==> config.mk <==
export PLATFORM = asap7
export DESIGN_NAME = reg_dump_reader
export DESIGN_NICKNAME = d
export VERILOG_FILES = /design/src/rtl/reg_dump_reader.sv
export SDC_FILE = /design/constraint.sdc
export NUM_CORES = 1
export LEC_CHECK = 0
export BUFFER_PORTS_ARGS = -buffer_cell BUFx2_ASAP7_75t_R
export CORE_ASPECT_RATIO = 0.8
export CORE_MARGIN = 1
export CORE_UTILIZATION = 52
export CORNER = BC
export DETAILED_ROUTE_END_ITERATION = 6
export GPL_ROUTABILITY_DRIVEN = 0
export PLACE_DENSITY = 0.83
export SYNTH_ARGS = -nofsm -noshare
export SYNTH_HDL_FRONTEND = slang
export SYNTH_SLANG_ARGS = --single-unit
==> constraint.sdc <==
# times in ps, capacitances in fF
create_clock -name clk -period 240 [get_ports clk]
set_input_delay 24 -clock clk [delete_from_list [all_inputs] [get_ports clk]]
set_output_delay 24 -clock clk [all_outputs]
set_load 1 [all_outputs]
==> src/rtl/reg_dump_reader.sv <==
// Debug readout engine: walks a register range through the shared read port
// and streams each value out over valid/ready, accumulating an additive checksum.
module reg_dump_reader #(
  parameter int DATA_W = 32,
  parameter int ADDR_W = 5
) (
  input  logic              clk,
  input  logic              reset,
  input  logic              start,
  input  logic [ADDR_W-1:0] first_reg,
  input  logic [ADDR_W-1:0] last_reg,
  input  logic              abort,
  output logic [ADDR_W-1:0] raddr,
  input  logic [DATA_W-1:0] rdata,
  output logic              out_valid,
  input  logic              out_ready,
  output logic [DATA_W-1:0] out_data,
  output logic [ADDR_W-1:0] out_index,
  output logic              out_last,
  output logic              busy,
  output logic              done,
  output logic [DATA_W-1:0] checksum
);

  typedef enum logic [1:0] {
    IDLE = 2'd0,
    LOAD = 2'd1,
    SEND = 2'd2,
    FIN  = 2'd3
  } state_t;

  state_t            state_r, state_s;
  logic [ADDR_W-1:0] idx_r, idx_s;
  logic [ADDR_W-1:0] last_r, last_s;
  logic [ADDR_W-1:0] out_index_r, out_index_s;
  logic [DATA_W-1:0] out_data_r, out_data_s;
  logic [DATA_W-1:0] checksum_r, checksum_s;
  logic              out_valid_r, out_valid_s;
  logic              out_last_r, out_last_s;
  logic              busy_r, busy_s;
  logic              done_r, done_s;
  logic              load_beat_s;
  logic              fire_s;

  assign fire_s = out_valid_r & out_ready;

  // Next-state and next-output computation; abort overrides everything but IDLE.
  always_comb begin
    state_s     = state_r;
    idx_s       = idx_r;
    last_s      = last_r;
    out_index_s = out_index_r;
    out_data_s  = out_data_r;
    out_last_s  = out_last_r;
    out_valid_s = out_valid_r;
    checksum_s  = checksum_r;
    load_beat_s = 1'b0;

    if (abort && (state_r != IDLE)) begin
      state_s     = IDLE;
      out_valid_s = 1'b0;
    end else begin
      case (state_r)
        IDLE: begin
          if (start) begin
            checksum_s = {DATA_W{1'b0}};
            if (first_reg <= last_reg) begin
              last_s  = last_reg;
              idx_s   = first_reg;
              state_s = LOAD;
            end else begin
              state_s = FIN;
            end
          end else begin
            state_s = IDLE;
          end
        end
        LOAD: begin
          load_beat_s = 1'b1;
          state_s     = SEND;
        end
        SEND: begin
          if (fire_s) begin
            checksum_s = checksum_r + out_data_r;
            if (out_last_r) begin
              out_valid_s = 1'b0;
              state_s     = FIN;
            end else begin
              load_beat_s = 1'b1;
            end
          end else begin
            state_s = SEND;
          end
        end
        FIN: begin
          state_s = IDLE;
        end
        default: begin
          state_s = IDLE;
        end
      endcase

      // A beat is captured from the read port; idx stops at last so it never wraps.
      if (load_beat_s) begin
        out_data_s  = rdata;
        out_index_s = idx_r;
        out_last_s  = (idx_r == last_r);
        out_valid_s = 1'b1;
        if (idx_r != last_r) begin
          idx_s = idx_r + ADDR_W'(1);
        end else begin
          idx_s = idx_r;
        end
      end else begin
        out_data_s  = out_data_r;
        out_index_s = out_index_r;
        out_last_s  = out_last_r;
      end
    end

    busy_s = (state_s != IDLE);
    done_s = (state_s == FIN);
  end

  // State and output registers with synchronous reset.
  always_ff @(posedge clk) begin
    if (reset) begin
      state_r     <= IDLE;
      idx_r       <= {ADDR_W{1'b0}};
      last_r      <= {ADDR_W{1'b0}};
      out_index_r <= {ADDR_W{1'b0}};
      out_data_r  <= {DATA_W{1'b0}};
      out_last_r  <= 1'b0;
      out_valid_r <= 1'b0;
      checksum_r  <= {DATA_W{1'b0}};
      busy_r      <= 1'b0;
      done_r      <= 1'b0;
    end else begin
      state_r     <= state_s;
      idx_r       <= idx_s;
      last_r      <= last_s;
      out_index_r <= out_index_s;
      out_data_r  <= out_data_s;
      out_last_r  <= out_last_s;
      out_valid_r <= out_valid_s;
      checksum_r  <= checksum_s;
      busy_r      <= busy_s;
      done_r      <= done_s;
    end
  end

  assign raddr     = idx_r;
  assign out_valid = out_valid_r;
  assign out_data  = out_data_r;
  assign out_index = out_index_r;
  assign out_last  = out_last_r;
  assign busy      = busy_r;
  assign done      = done_r;
  assign checksum  = checksum_r;

endmodule
==> flow_summary_export.csv, run 1 <==
group,metric,value,unit
run_status,status,"complete, but fails checks",
run_status,violations,"setup timing",
finish,seq_area,24.9,um^2
detailed_routing,wl,2260,um
sta,slew_headroom,0.744,
global_routing,grt_use_total,0.115,
sta,fin_crit_sh,1.14,
placed_design,io_buffer_count,124,
floorplanning,die_h,14.0,um
synth,yosys_warnings,1,
floorplanning,ios,125,
placed_design,hpwl,1750,um
critical_path,criticalPathCategory,"register to register",
clock_tree,path_clk_slew,24,ps
detailed_routing,drt-pass1-iter-count,5,
finish,multi_input_area,61.1,um^2
finish,fillers,887,
critical_path,cp_data_required_time,284,ps
clock_tree,cts_max_path_buffers,2,
synth,synth-seq-cells,85,
detailed_routing,antenna_left,0,
critical_path,critPathMaxFanout,5,
synth,syn_area_per_cell,0.122,um^2
floorplanning,rows,44,
clock_tree,ctsRootBufferMaster,"BUFx4",
finish,fin_util,0.648,
critical_path,cp.arrival,318,ps
sta,worstMarginPinSlew,81.9,ps
min_path,hp-class,"input pin to register",
clock_tree,htreeDepth,3,
job,cap_viol_max_count,0,
clock_tree,cts-buffers-inserted,9,
floorplanning,die_w,17.0,um
synth,syn_nets,820,
finish,syn2layout_area_growth,22.5,%
synth,ys_seq_area_frac,0.264,
sta,fmax,3640,MHz
critical_path,end_kind,"register",
pwr,ir_drop,0.00534,V
finish,final_nets,1025,
pwr,p_leak,89.1,nW
global_routing,grt_pass1_vias,7177,
global_routing,grt-ovfl-total,0,
floorplanning,die_area,239,um^2
pwr,power.total,1.48,mW
synth,synth_area,94.0,um^2
clock_tree,clock_latency,52,ps
finish,drive_above_1_share,0.554,
finish,n_antenna_cell,0,
sta,period_minus_slack,274,ps
sta,finalWorstSetupSlack,-34.4,ps
sta,hold_viol,0,
sta,slew_viol_final,0,
floorplanning,core,178,um^2
finish,final_cells,1070,
synth,syn_inst,772,
global_routing,grt_max_degree,42,
detailed_routing,via_per_inst,7.51,
finish,layout_common_cells,"BUFx2, BUFx3, INVx1",
sta,rsz0062_at_grt,"yes",
detailed_routing,drc,0,
clock_tree,cts_tree,"done",
critical_path,worstSetupStartpointType,"register",
placed_design,place_ws,-36.0,ps
pwr,power_density,12800,mW/mm^2
finish,layout_commonest_cell,"BUFx2",
detailed_routing,via_count,8034,
sta,setup_violations,24,
detailed_routing,post_drt_wl_per_cell,2.11,um
detailed_routing,drtIter0Drc,163,
sta,clock_skew,4.86,ps
placed_design,placedCellCount,1042,
floorplanning,start_util,0.529,
global_routing,grt_first_pass_wirelength,3520,um
clock_tree,clock-sinks,85,
synth,ys_types,49,
kinds of logic (layout without fill, tap and decap cells):
kind of cell,Yosys count,count (layout),share of synthesized area
xor+xnor,63,63,0.108
flops,85,85,0.264
fa+ha+maj,30,30,0.0426
compound gates,210,210,0.267
simple gates,237,237,0.232
buf+inv,147,357,0.0865
synth_stat cells, drive strengths merged:
library cell	count	share of area
NAND3	2	0.0048
AND5	3	0.0056
NOR3	1	0.0017
AO32	2	0.0025
OA21	47	0.051
OA33	1	0.0016
OAI21	29	0.036
OA31	4	0.0093
INV	100	0.047
AO21	29	0.027
AOI22	3	0.0047
AOI211	5	0.0093
AOI221	1	0.0022
OA211	51	0.063
AND2	40	0.037
OA221	2	0.0050
OAI22	5	0.0078
AO22	2	0.0028
OR4	13	0.015
OR2	28	0.027
OA222	1	0.0019
DFFHQN	85	0.26
MAJ	29	0.040
BUF	47	0.040
OA22	5	0.0078
AO221	4	0.0062
XOR2	24	0.041
AND4	7	0.0076
AO211	3	0.0074
AND3	26	0.024
NOR2	18	0.017
NAND2	32	0.030
XNOR2	39	0.067
OR3	66	0.062
FA	1	0.0022
AO31	1	0.0025
OR5	1	0.0012
AOI21	15	0.019
per-stage QoR:
step | instance area (um^2) | hold WS [ps] | setup TNS, ps
2_1_floorplan | 94.1 | 35.1 | -348
3_3_place_gp | 111 | 40.9 | -477
3_5_place_dp | 111 | 40.8 | -545
4_1_cts | 115 | 3.09 | -478
5_1_grt | 115 | 2.51 | -646
6_report | 115 | 3.54 | -538
metal layers:
layer,up-vias,GRT usage,wire length (um)
M1,3059,-,-
M2,4285,0.276,843
M3,605,0.216,1030
M4,83,0.0414,320
M5,2,0.0252,60
M6,0,0,4
M7,-,0,0
path summary, 6_finish.rpt:
path	slack, ps	endpoint	cells after the start	start
setup / recovery	-34	checksum[21]	11	checksum[1]
setup reg to reg	-34	checksum[21]	11	checksum[1]
hold / removal	4	state_r[0]	4	start
hold reg to reg	42	checksum[29]	1	checksum[29]
critical path, cell delays in order, from the launching register on:
cell      delay (ps)
DFFHQNx1          46
BUFx3             18
OA222x2           22
OR3x1             23
OR3x1             26
AO21x1            19
NAND3x1           22
BUFx3             20
AO31x2            16
XNOR2x2           26
OAI21x1            9
OA21x2            17
what timing repair did:
item,CTS,global route
endpoints found under the hold margin,6,0
resized for setup,3,3
endpoints found under the setup margin,24,26
cloned,0,0
setup buffers,7,2
pin swaps,17,14
hold buffers,6,0
flip-flops by register name, indices dropped and copies added, names as in the netlist:
name / cells
out_index: 5
out_data: 32
state_r: 2
last_r: 5
out_valid: 1
busy: 1
raddr: 5
done: 1
out_last: 1
checksum: 32
area by class of cell:
cell class | count | share of cell area
tap | 88 | 0.0223
inverter | 100 | 0.0383
sequential | 85 | 0.216
clock buffer | 13 | 0.0214
multi-input combinational | 540 | 0.531
timing repair buffer | 241 | 0.169
clock inverter | 3 | 0.00253
power by group:
part	switching [mW]	leakage, nW	total, mW	internal, mW
sequential	0.0282	14.2	0.605	0.577
combinational	0.173	72.5	0.362	0.188
clock	0.218	2.51	0.510	0.293
total	0.419	89.1	1.48	1.06
Power figures use the tool's default switching activity.
==> run 2, diff against run 1 <==
--- a/config.mk
+++ b/config.mk
@@ -6,9 +6,11 @@
 export NUM_CORES = 1
 export LEC_CHECK = 0
 export BUFFER_PORTS_ARGS = -buffer_cell BUFx2_ASAP7_75t_R
+export CELL_PAD_IN_SITES_DETAIL_PLACEMENT = 0
+export CELL_PAD_IN_SITES_GLOBAL_PLACEMENT = 2
 export CORE_ASPECT_RATIO = 0.8
 export CORE_MARGIN = 1
-export CORE_UTILIZATION = 52
+export CORE_UTILIZATION = 33
 export CORNER = BC
 export DETAILED_ROUTE_END_ITERATION = 6
 export GPL_ROUTABILITY_DRIVEN = 0
==> run 2 against run 1 <==
Against the previous run:
- sequential power barely moved
- cell count rose by 2.5%
- total power fell by 6.9%
- sequential share of layout area fell by 0.071 points
- the flow still finishes with violations (setup timing)
- clock-buffer cell count did not move
- utilization fell by 24 points
- worst hold slack improved by 0.95 ps
- clock power fell by 21%
- combinational power rose by 1%
- critical path depth fell by 1
- non-clock buffer count rose by 5
- critical endpoint is now checksum[29]
- maximum frequency rose by 1.3%
==> flow_summary_export.csv, run 2 (synthesis results as in run 1) <==
group,metric,value,unit
run_status,status,"complete, but fails checks",
run_status,violations,"setup timing",
sta,period_minus_slack,271,ps
pwr,power_density,11900,mW/mm^2
critical_path,cp_slowest_cell,"DFFHQNx1",
finish,layout_commonest_cell,"BUFx2",
sta,slew_headroom,0.691,
pwr,power_switching_share,0.299,
detailed_routing,via_count,7816,
finish,syn2layout_area_growth,22.9,%
critical_path,regToRegSetupSlack,-31,ps
pwr,power_frac_seq,0.439,
finish,final_cells,1097,
clock_tree,path_clk_slew,21,ps
sta,rsz0062_at_grt,"yes",
detailed_routing,drtIter0Drc,213,
floorplanning,die_h,17.1,um
floorplanning,die_w,20.9,um
sta,slew_viol_final,0,
floorplanning,ios,125,
detailed_routing,drt-pass1-iter-count,3,
critical_path,cp_data_required_time,281,ps
clock_tree,cts-buffers-inserted,9,
placed_design,io_buffer_count,124,
pwr,p_sw,411,uW
clock_tree,clock_latency,51,ps
pwr,clkPwrFrac,0.294,
clock_tree,cts_max_path_buffers,2,
sta,fmax,3690,MHz
placed_design,hpwl,1950,um
clock_tree,htreeDepth,3,
finish,layout_common_cells,"BUFx2, BUFx3, INVx1",
finish,n_antenna_cell,0,
clock_tree,ctsRootBufferMaster,"BUFx4",
sta,fin_crit_sh,1.13,
sta,finalWorstSetupSlack,-30.9,ps
critical_path,r2r-start,"checksum[1]",
job,cap_viol_max_count,0,
critical_path,cp_common_cell,"OR3x1",
sta,hold_viol,0,
global_routing,grt_max_degree,31,
pwr,power_frac_comb,0.267,
sta,worstMarginPinSlew,98.8,ps
floorplanning,start_util,0.336,
detailed_routing,antenna_left,0,
critical_path,crit_path_start,"checksum[1]",
detailed_routing,wl,2480,um
global_routing,grt_pass1_vias,7169,
finish,fillers,1426,
detailed_routing,post_drt_wl_per_cell,2.26,um
global_routing,grt_use_total,0.0849,
finish,fin_util,0.413,
sta,whs,4.49,ps
floorplanning,core,280,um^2
clock_tree,cts_tree,"done",
finish,drive_above_1_share,0.556,
pwr,internal-power,965,uW
critical_path,crit_chain,"BUFx3, OA222x2, OR3x1, OR3x1, AO21x1, NAND3x1, AO221x1, XNOR2x2, OR3x1, OAI21x1",
min_path,hp-class,"input pin to register",
critical_path,worstSetupStartpointType,"register",
sta,clock_skew,4.68,ps
finish,final_nets,1030,
global_routing,grt_first_pass_wirelength,3800,um
placed_design,placedCellCount,1072,
critical_path,criticalPathCategory,"register to register",
critical_path,cpPeakStageDelay,45,ps
sta,setup_tns,-490,ps
floorplanning,rows,55,
critical_path,cp.arrival,311,ps
global_routing,grt-ovfl-total,0,
detailed_routing,via_per_inst,7.12,
detailed_routing,drc,0,
sta,setup_violations,25,
floorplanning,die_area,357,um^2
critical_path,critPathMaxFanout,5,
pwr,ir_drop,0.00369,V
pwr,p_leak,88.9,nW
min_path,min_from,"last_reg[4]",
placed_design,place_ws,-34.1,ps
clock_tree,clock-sinks,85,
critical_path,end_kind,"register",
==> run 2: timing repair <==
action	4_1_cts	5_1_grt
hold endpoints to repair	6	0
setup buffers	2	1
endpoints found under the setup margin	25	25
hold buffers	6	0
pin swaps	18	6
gates resized for setup	1	1
==> run 2: power by group through the flow <==
stage,Sequential (mW),Combinational [mW],Clock [mW]
final,0.604,0.367,0.405
after global routing,0.606,0.384,0.426
after CTS,0.604,0.368,0.413
after detailed placement,0.625,0.365,0
after global placement,0.626,0.364,0
after floorplan,0.626,0.259,0
==> run 2: final cells by class <==
class / count / area, um^2 / area share
Clock buffer: 13 / 1.78 / 0.0154
Timing Repair Buffer: 246 / 19.9 / 0.172
Sequential cell: 85 / 24.9 / 0.215
Inverter: 100 / 4.42 / 0.0382
Multi-Input combinational cell: 540 / 61.1 / 0.529
Tap cell: 110 / 3.21 / 0.0277
Clock inverter: 3 / 0.277 / 0.00240
==> run 2: metal layers <==
| metal | vias to the layer above | share of wire | wire length (um) | track usage |
|---|---|---|---|---|
| M7 | - | 0 | 0 | 0 |
| M6 | 0 | 0 | 0 | 0 |
| M5 | 0 | 0.028 | 70 | 0.0197 |
| M4 | 85 | 0.093 | 230 | 0.0289 |
| M3 | 442 | 0.43 | 1060 | 0.153 |
| M2 | 4219 | 0.45 | 1120 | 0.213 |
| M1 | 3070 | - | - | - |
==> run 2: final timing paths <==
path	endpoint	cells past startpoint
max	checksum[29]	10
min	last_r[4]	3
max reg2reg	checksum[29]	10
min reg2reg	checksum[31]	1
==> run 2: critical path: cells and delay by family (launching register included) <==
family	cells	cell delay (ps)
buffers and inverters	1	18
AOI/OAI and AO/OA	4	73
and+or+nand+nor	4	93
xor gates and xnor gates	1	28
DFF	1	45
==> run 2: through the flow <==
step	power [mW]	instance area (um^2)
after floorplan	0.885	94.1
after global placement	0.990	113
after detailed placement	0.990	113
after CTS	1.39	115
after global routing	1.42	116
final	1.38	116
==> run 3, diff against run 2 <==
--- a/config.mk
+++ b/config.mk
@@ -10,11 +10,11 @@
 export CELL_PAD_IN_SITES_GLOBAL_PLACEMENT = 2
 export CORE_ASPECT_RATIO = 0.8
 export CORE_MARGIN = 1
-export CORE_UTILIZATION = 33
+export CORE_UTILIZATION = 37
 export CORNER = BC
 export DETAILED_ROUTE_END_ITERATION = 6
 export GPL_ROUTABILITY_DRIVEN = 0
-export PLACE_DENSITY = 0.83
+export PLACE_DENSITY = 0.87
 export SYNTH_ARGS = -nofsm -noshare
 export SYNTH_HDL_FRONTEND = slang
 export SYNTH_SLANG_ARGS = --single-unit
==> constraint.sdc (replaced) <==
# times in ps, capacitances in fF
create_clock -name clk -period 267 [get_ports clk]
set_input_delay 26.7 -clock clk [delete_from_list [all_inputs] [get_ports clk]]
set_output_delay 26.7 -clock clk [all_outputs]
set_load 1 [all_outputs]
==> run 3 against run 2 <==
Against the previous run:
- the flow still finishes with violations (setup timing)
- total power decreased by 16%
- flip-flop and latch count is the same
- register-to-register slack gained 27 ps
==> flow_summary_export.csv, run 3 (synthesis results as in run 1) <==
group,metric,value,unit
critical_path,cp_data_required_time,310,ps
finish,final_nets,976,
finish,syn2layout_area_growth,17.2,%
pwr,p_leak,81.1,nW
run_status,violations,"setup timing",
critical_path,worstSetupStartpointType,"register",
floorplanning,die_w,19.8,um
sta,setup_violations,5,
run_status,status,"complete, but fails checks",
min_path,hp-class,"input pin to register",
detailed_routing,drc,0,
sta,finalWorstSetupSlack,-4.28,ps
critical_path,cp.arrival,315,ps
pwr,power_frac_seq,0.475,
clock_tree,clock-sinks,85,
floorplanning,core,249,um^2
sta,fmax,3690,MHz
global_routing,grt_pass1_vias,7002,
pwr,internal-power,797,uW
placed_design,hpwl,1810,um
pwr,power_density,10400,mW/mm^2
sta,period_minus_slack,271,ps
clock_tree,path_clk_slew,22,ps
critical_path,critPathMaxFanout,4,
pwr,clkPwrFrac,0.259,
clock_tree,cts-buffers-inserted,9,
sta,rsz0062_at_grt,"yes",
detailed_routing,post_drt_wl_per_cell,2.28,um
floorplanning,die_area,322,um^2
floorplanning,ios,125,
critical_path,criticalPathCategory,"register to register",
pwr,power_switching_share,0.308,
pwr,ir_drop,0.00290,V
floorplanning,die_h,16.3,um
clock_tree,cts_tree,"done",
detailed_routing,routed-wl-m4,239,um
floorplanning,start_util,0.377,
global_routing,grt_max_degree,50,
finish,n_antenna_cell,0,
detailed_routing,wl,2360,um
placed_design,io_buffer_count,124,
detailed_routing,antenna_left,0,
finish,drive_above_1_share,0.525,
global_routing,grt-ovfl-total,0,
detailed_routing,via_per_inst,7.33,
sta,worstMarginPinSlew,74.6,ps
sta,clock_skew,5.52,ps
sta,fin_crit_sh,1.02,
clock_tree,cts_max_path_buffers,2,
floorplanning,rows,52,
clock_tree,ctsRootBufferMaster,"BUFx4",
finish,layout_common_cells,"BUFx2, INVx1, DFFHQNx1",
sta,setup_tns,-16.2,ps
detailed_routing,drt-pass1-iter-count,4,
global_routing,grt_use_total,0.0897,
finish,layout_commonest_cell,"BUFx2",
job,cap_viol_max_count,0,
placed_design,placedCellCount,1012,
sta,slew_viol_final,0,
global_routing,grt_first_pass_wirelength,3640,um
clock_tree,clock_latency,52,ps
finish,final_cells,1036,
detailed_routing,via_count,7592,
clock_tree,htreeDepth,3,
detailed_routing,wl_m2,1080,um
pwr,power_frac_comb,0.266,
critical_path,end_kind,"register",
detailed_routing,m3_length,986,um
sta,hold_viol,0,
detailed_routing,drtIter0Drc,164,
sta,slew_headroom,0.767,
pwr,p_sw,355,uW
==> run 3: path summary, 6_finish.rpt <==
check               start           end  slack [ps]  cells after the start
max           checksum[1]  checksum[26]          -4                     11
min          first_reg[1]      raddr[1]           6                      4
max reg2reg   checksum[1]  checksum[26]          -4                     11
min reg2reg  checksum[31]  checksum[31]          39                      1
==> run 3: through the flow <==
| stage | setup slack [ps] | power [mW] | util | hold WS, ps | area [um^2] |
|---|---|---|---|---|---|
| final | -4.28 | 1.15 | 0.442 | 5.66 | 110 |
| after detailed placement | -8.87 | 0.869 | 0.433 | 39.2 | 108 |
| after floorplan | -6.16 | 0.795 | - | 35.8 | 94.1 |
| after global placement | -6.55 | 0.869 | 0.433 | 38.2 | 108 |
| after CTS | -3.92 | 1.16 | 0.441 | 2.94 | 110 |
| after global routing | -10.2 | 1.18 | 0.442 | 3.04 | 110 |
==> run 3: power by group through the flow <==
stage	sequential [mW]	combinational (mW)	clock, mW
2_1_floorplan	0.562	0.233	0
3_3_place_gp	0.566	0.303	0
3_5_place_dp	0.566	0.304	0
4_1_cts	0.547	0.306	0.302
5_1_grt	0.549	0.320	0.315
6_report	0.547	0.306	0.299
==> run 3: timing repair <==
item | in CTS | in global routing
hold endpoints to repair | 5 | 0
setup buffers | 2 | 2
pin swaps | 5 | 15
resized for setup | 0 | 2
endpoints found under the setup margin | 8 | 16
hold buffers | 5 | 0
==> run 3: area by class of cell <==
class                      count  area (um^2)
fill                        1351          139
timing repair buffer         192         15.3
inverter                     100         4.40
clock buffer                  12         1.30
multi-input combinational    540         61.1
tap                          104         3.03
sequential                    85         24.8
clock inverter                 3        0.248
==> run 3: critical path, stage by stage, from the launching register on <==
cell and delay, ps:
DFFHQNx1 48, INVx2 12, FAx1 19, MAJx2 25, OA221x2 25, OR4x2 36, NAND3x2 15, AOI21x1 15
OA21x2 21, XNOR2x1 17, OAI21x1 11, OA21x2 17
==> run 3: layer usage <==
metal  share of wire  vias up  track usage
M7                 0        -            0
M6                 0        0            0
M5             0.023        0       0.0173
M4              0.10       73       0.0361
M3              0.42      417        0.157
M2              0.46     4140        0.230
M1                 -     2962            -
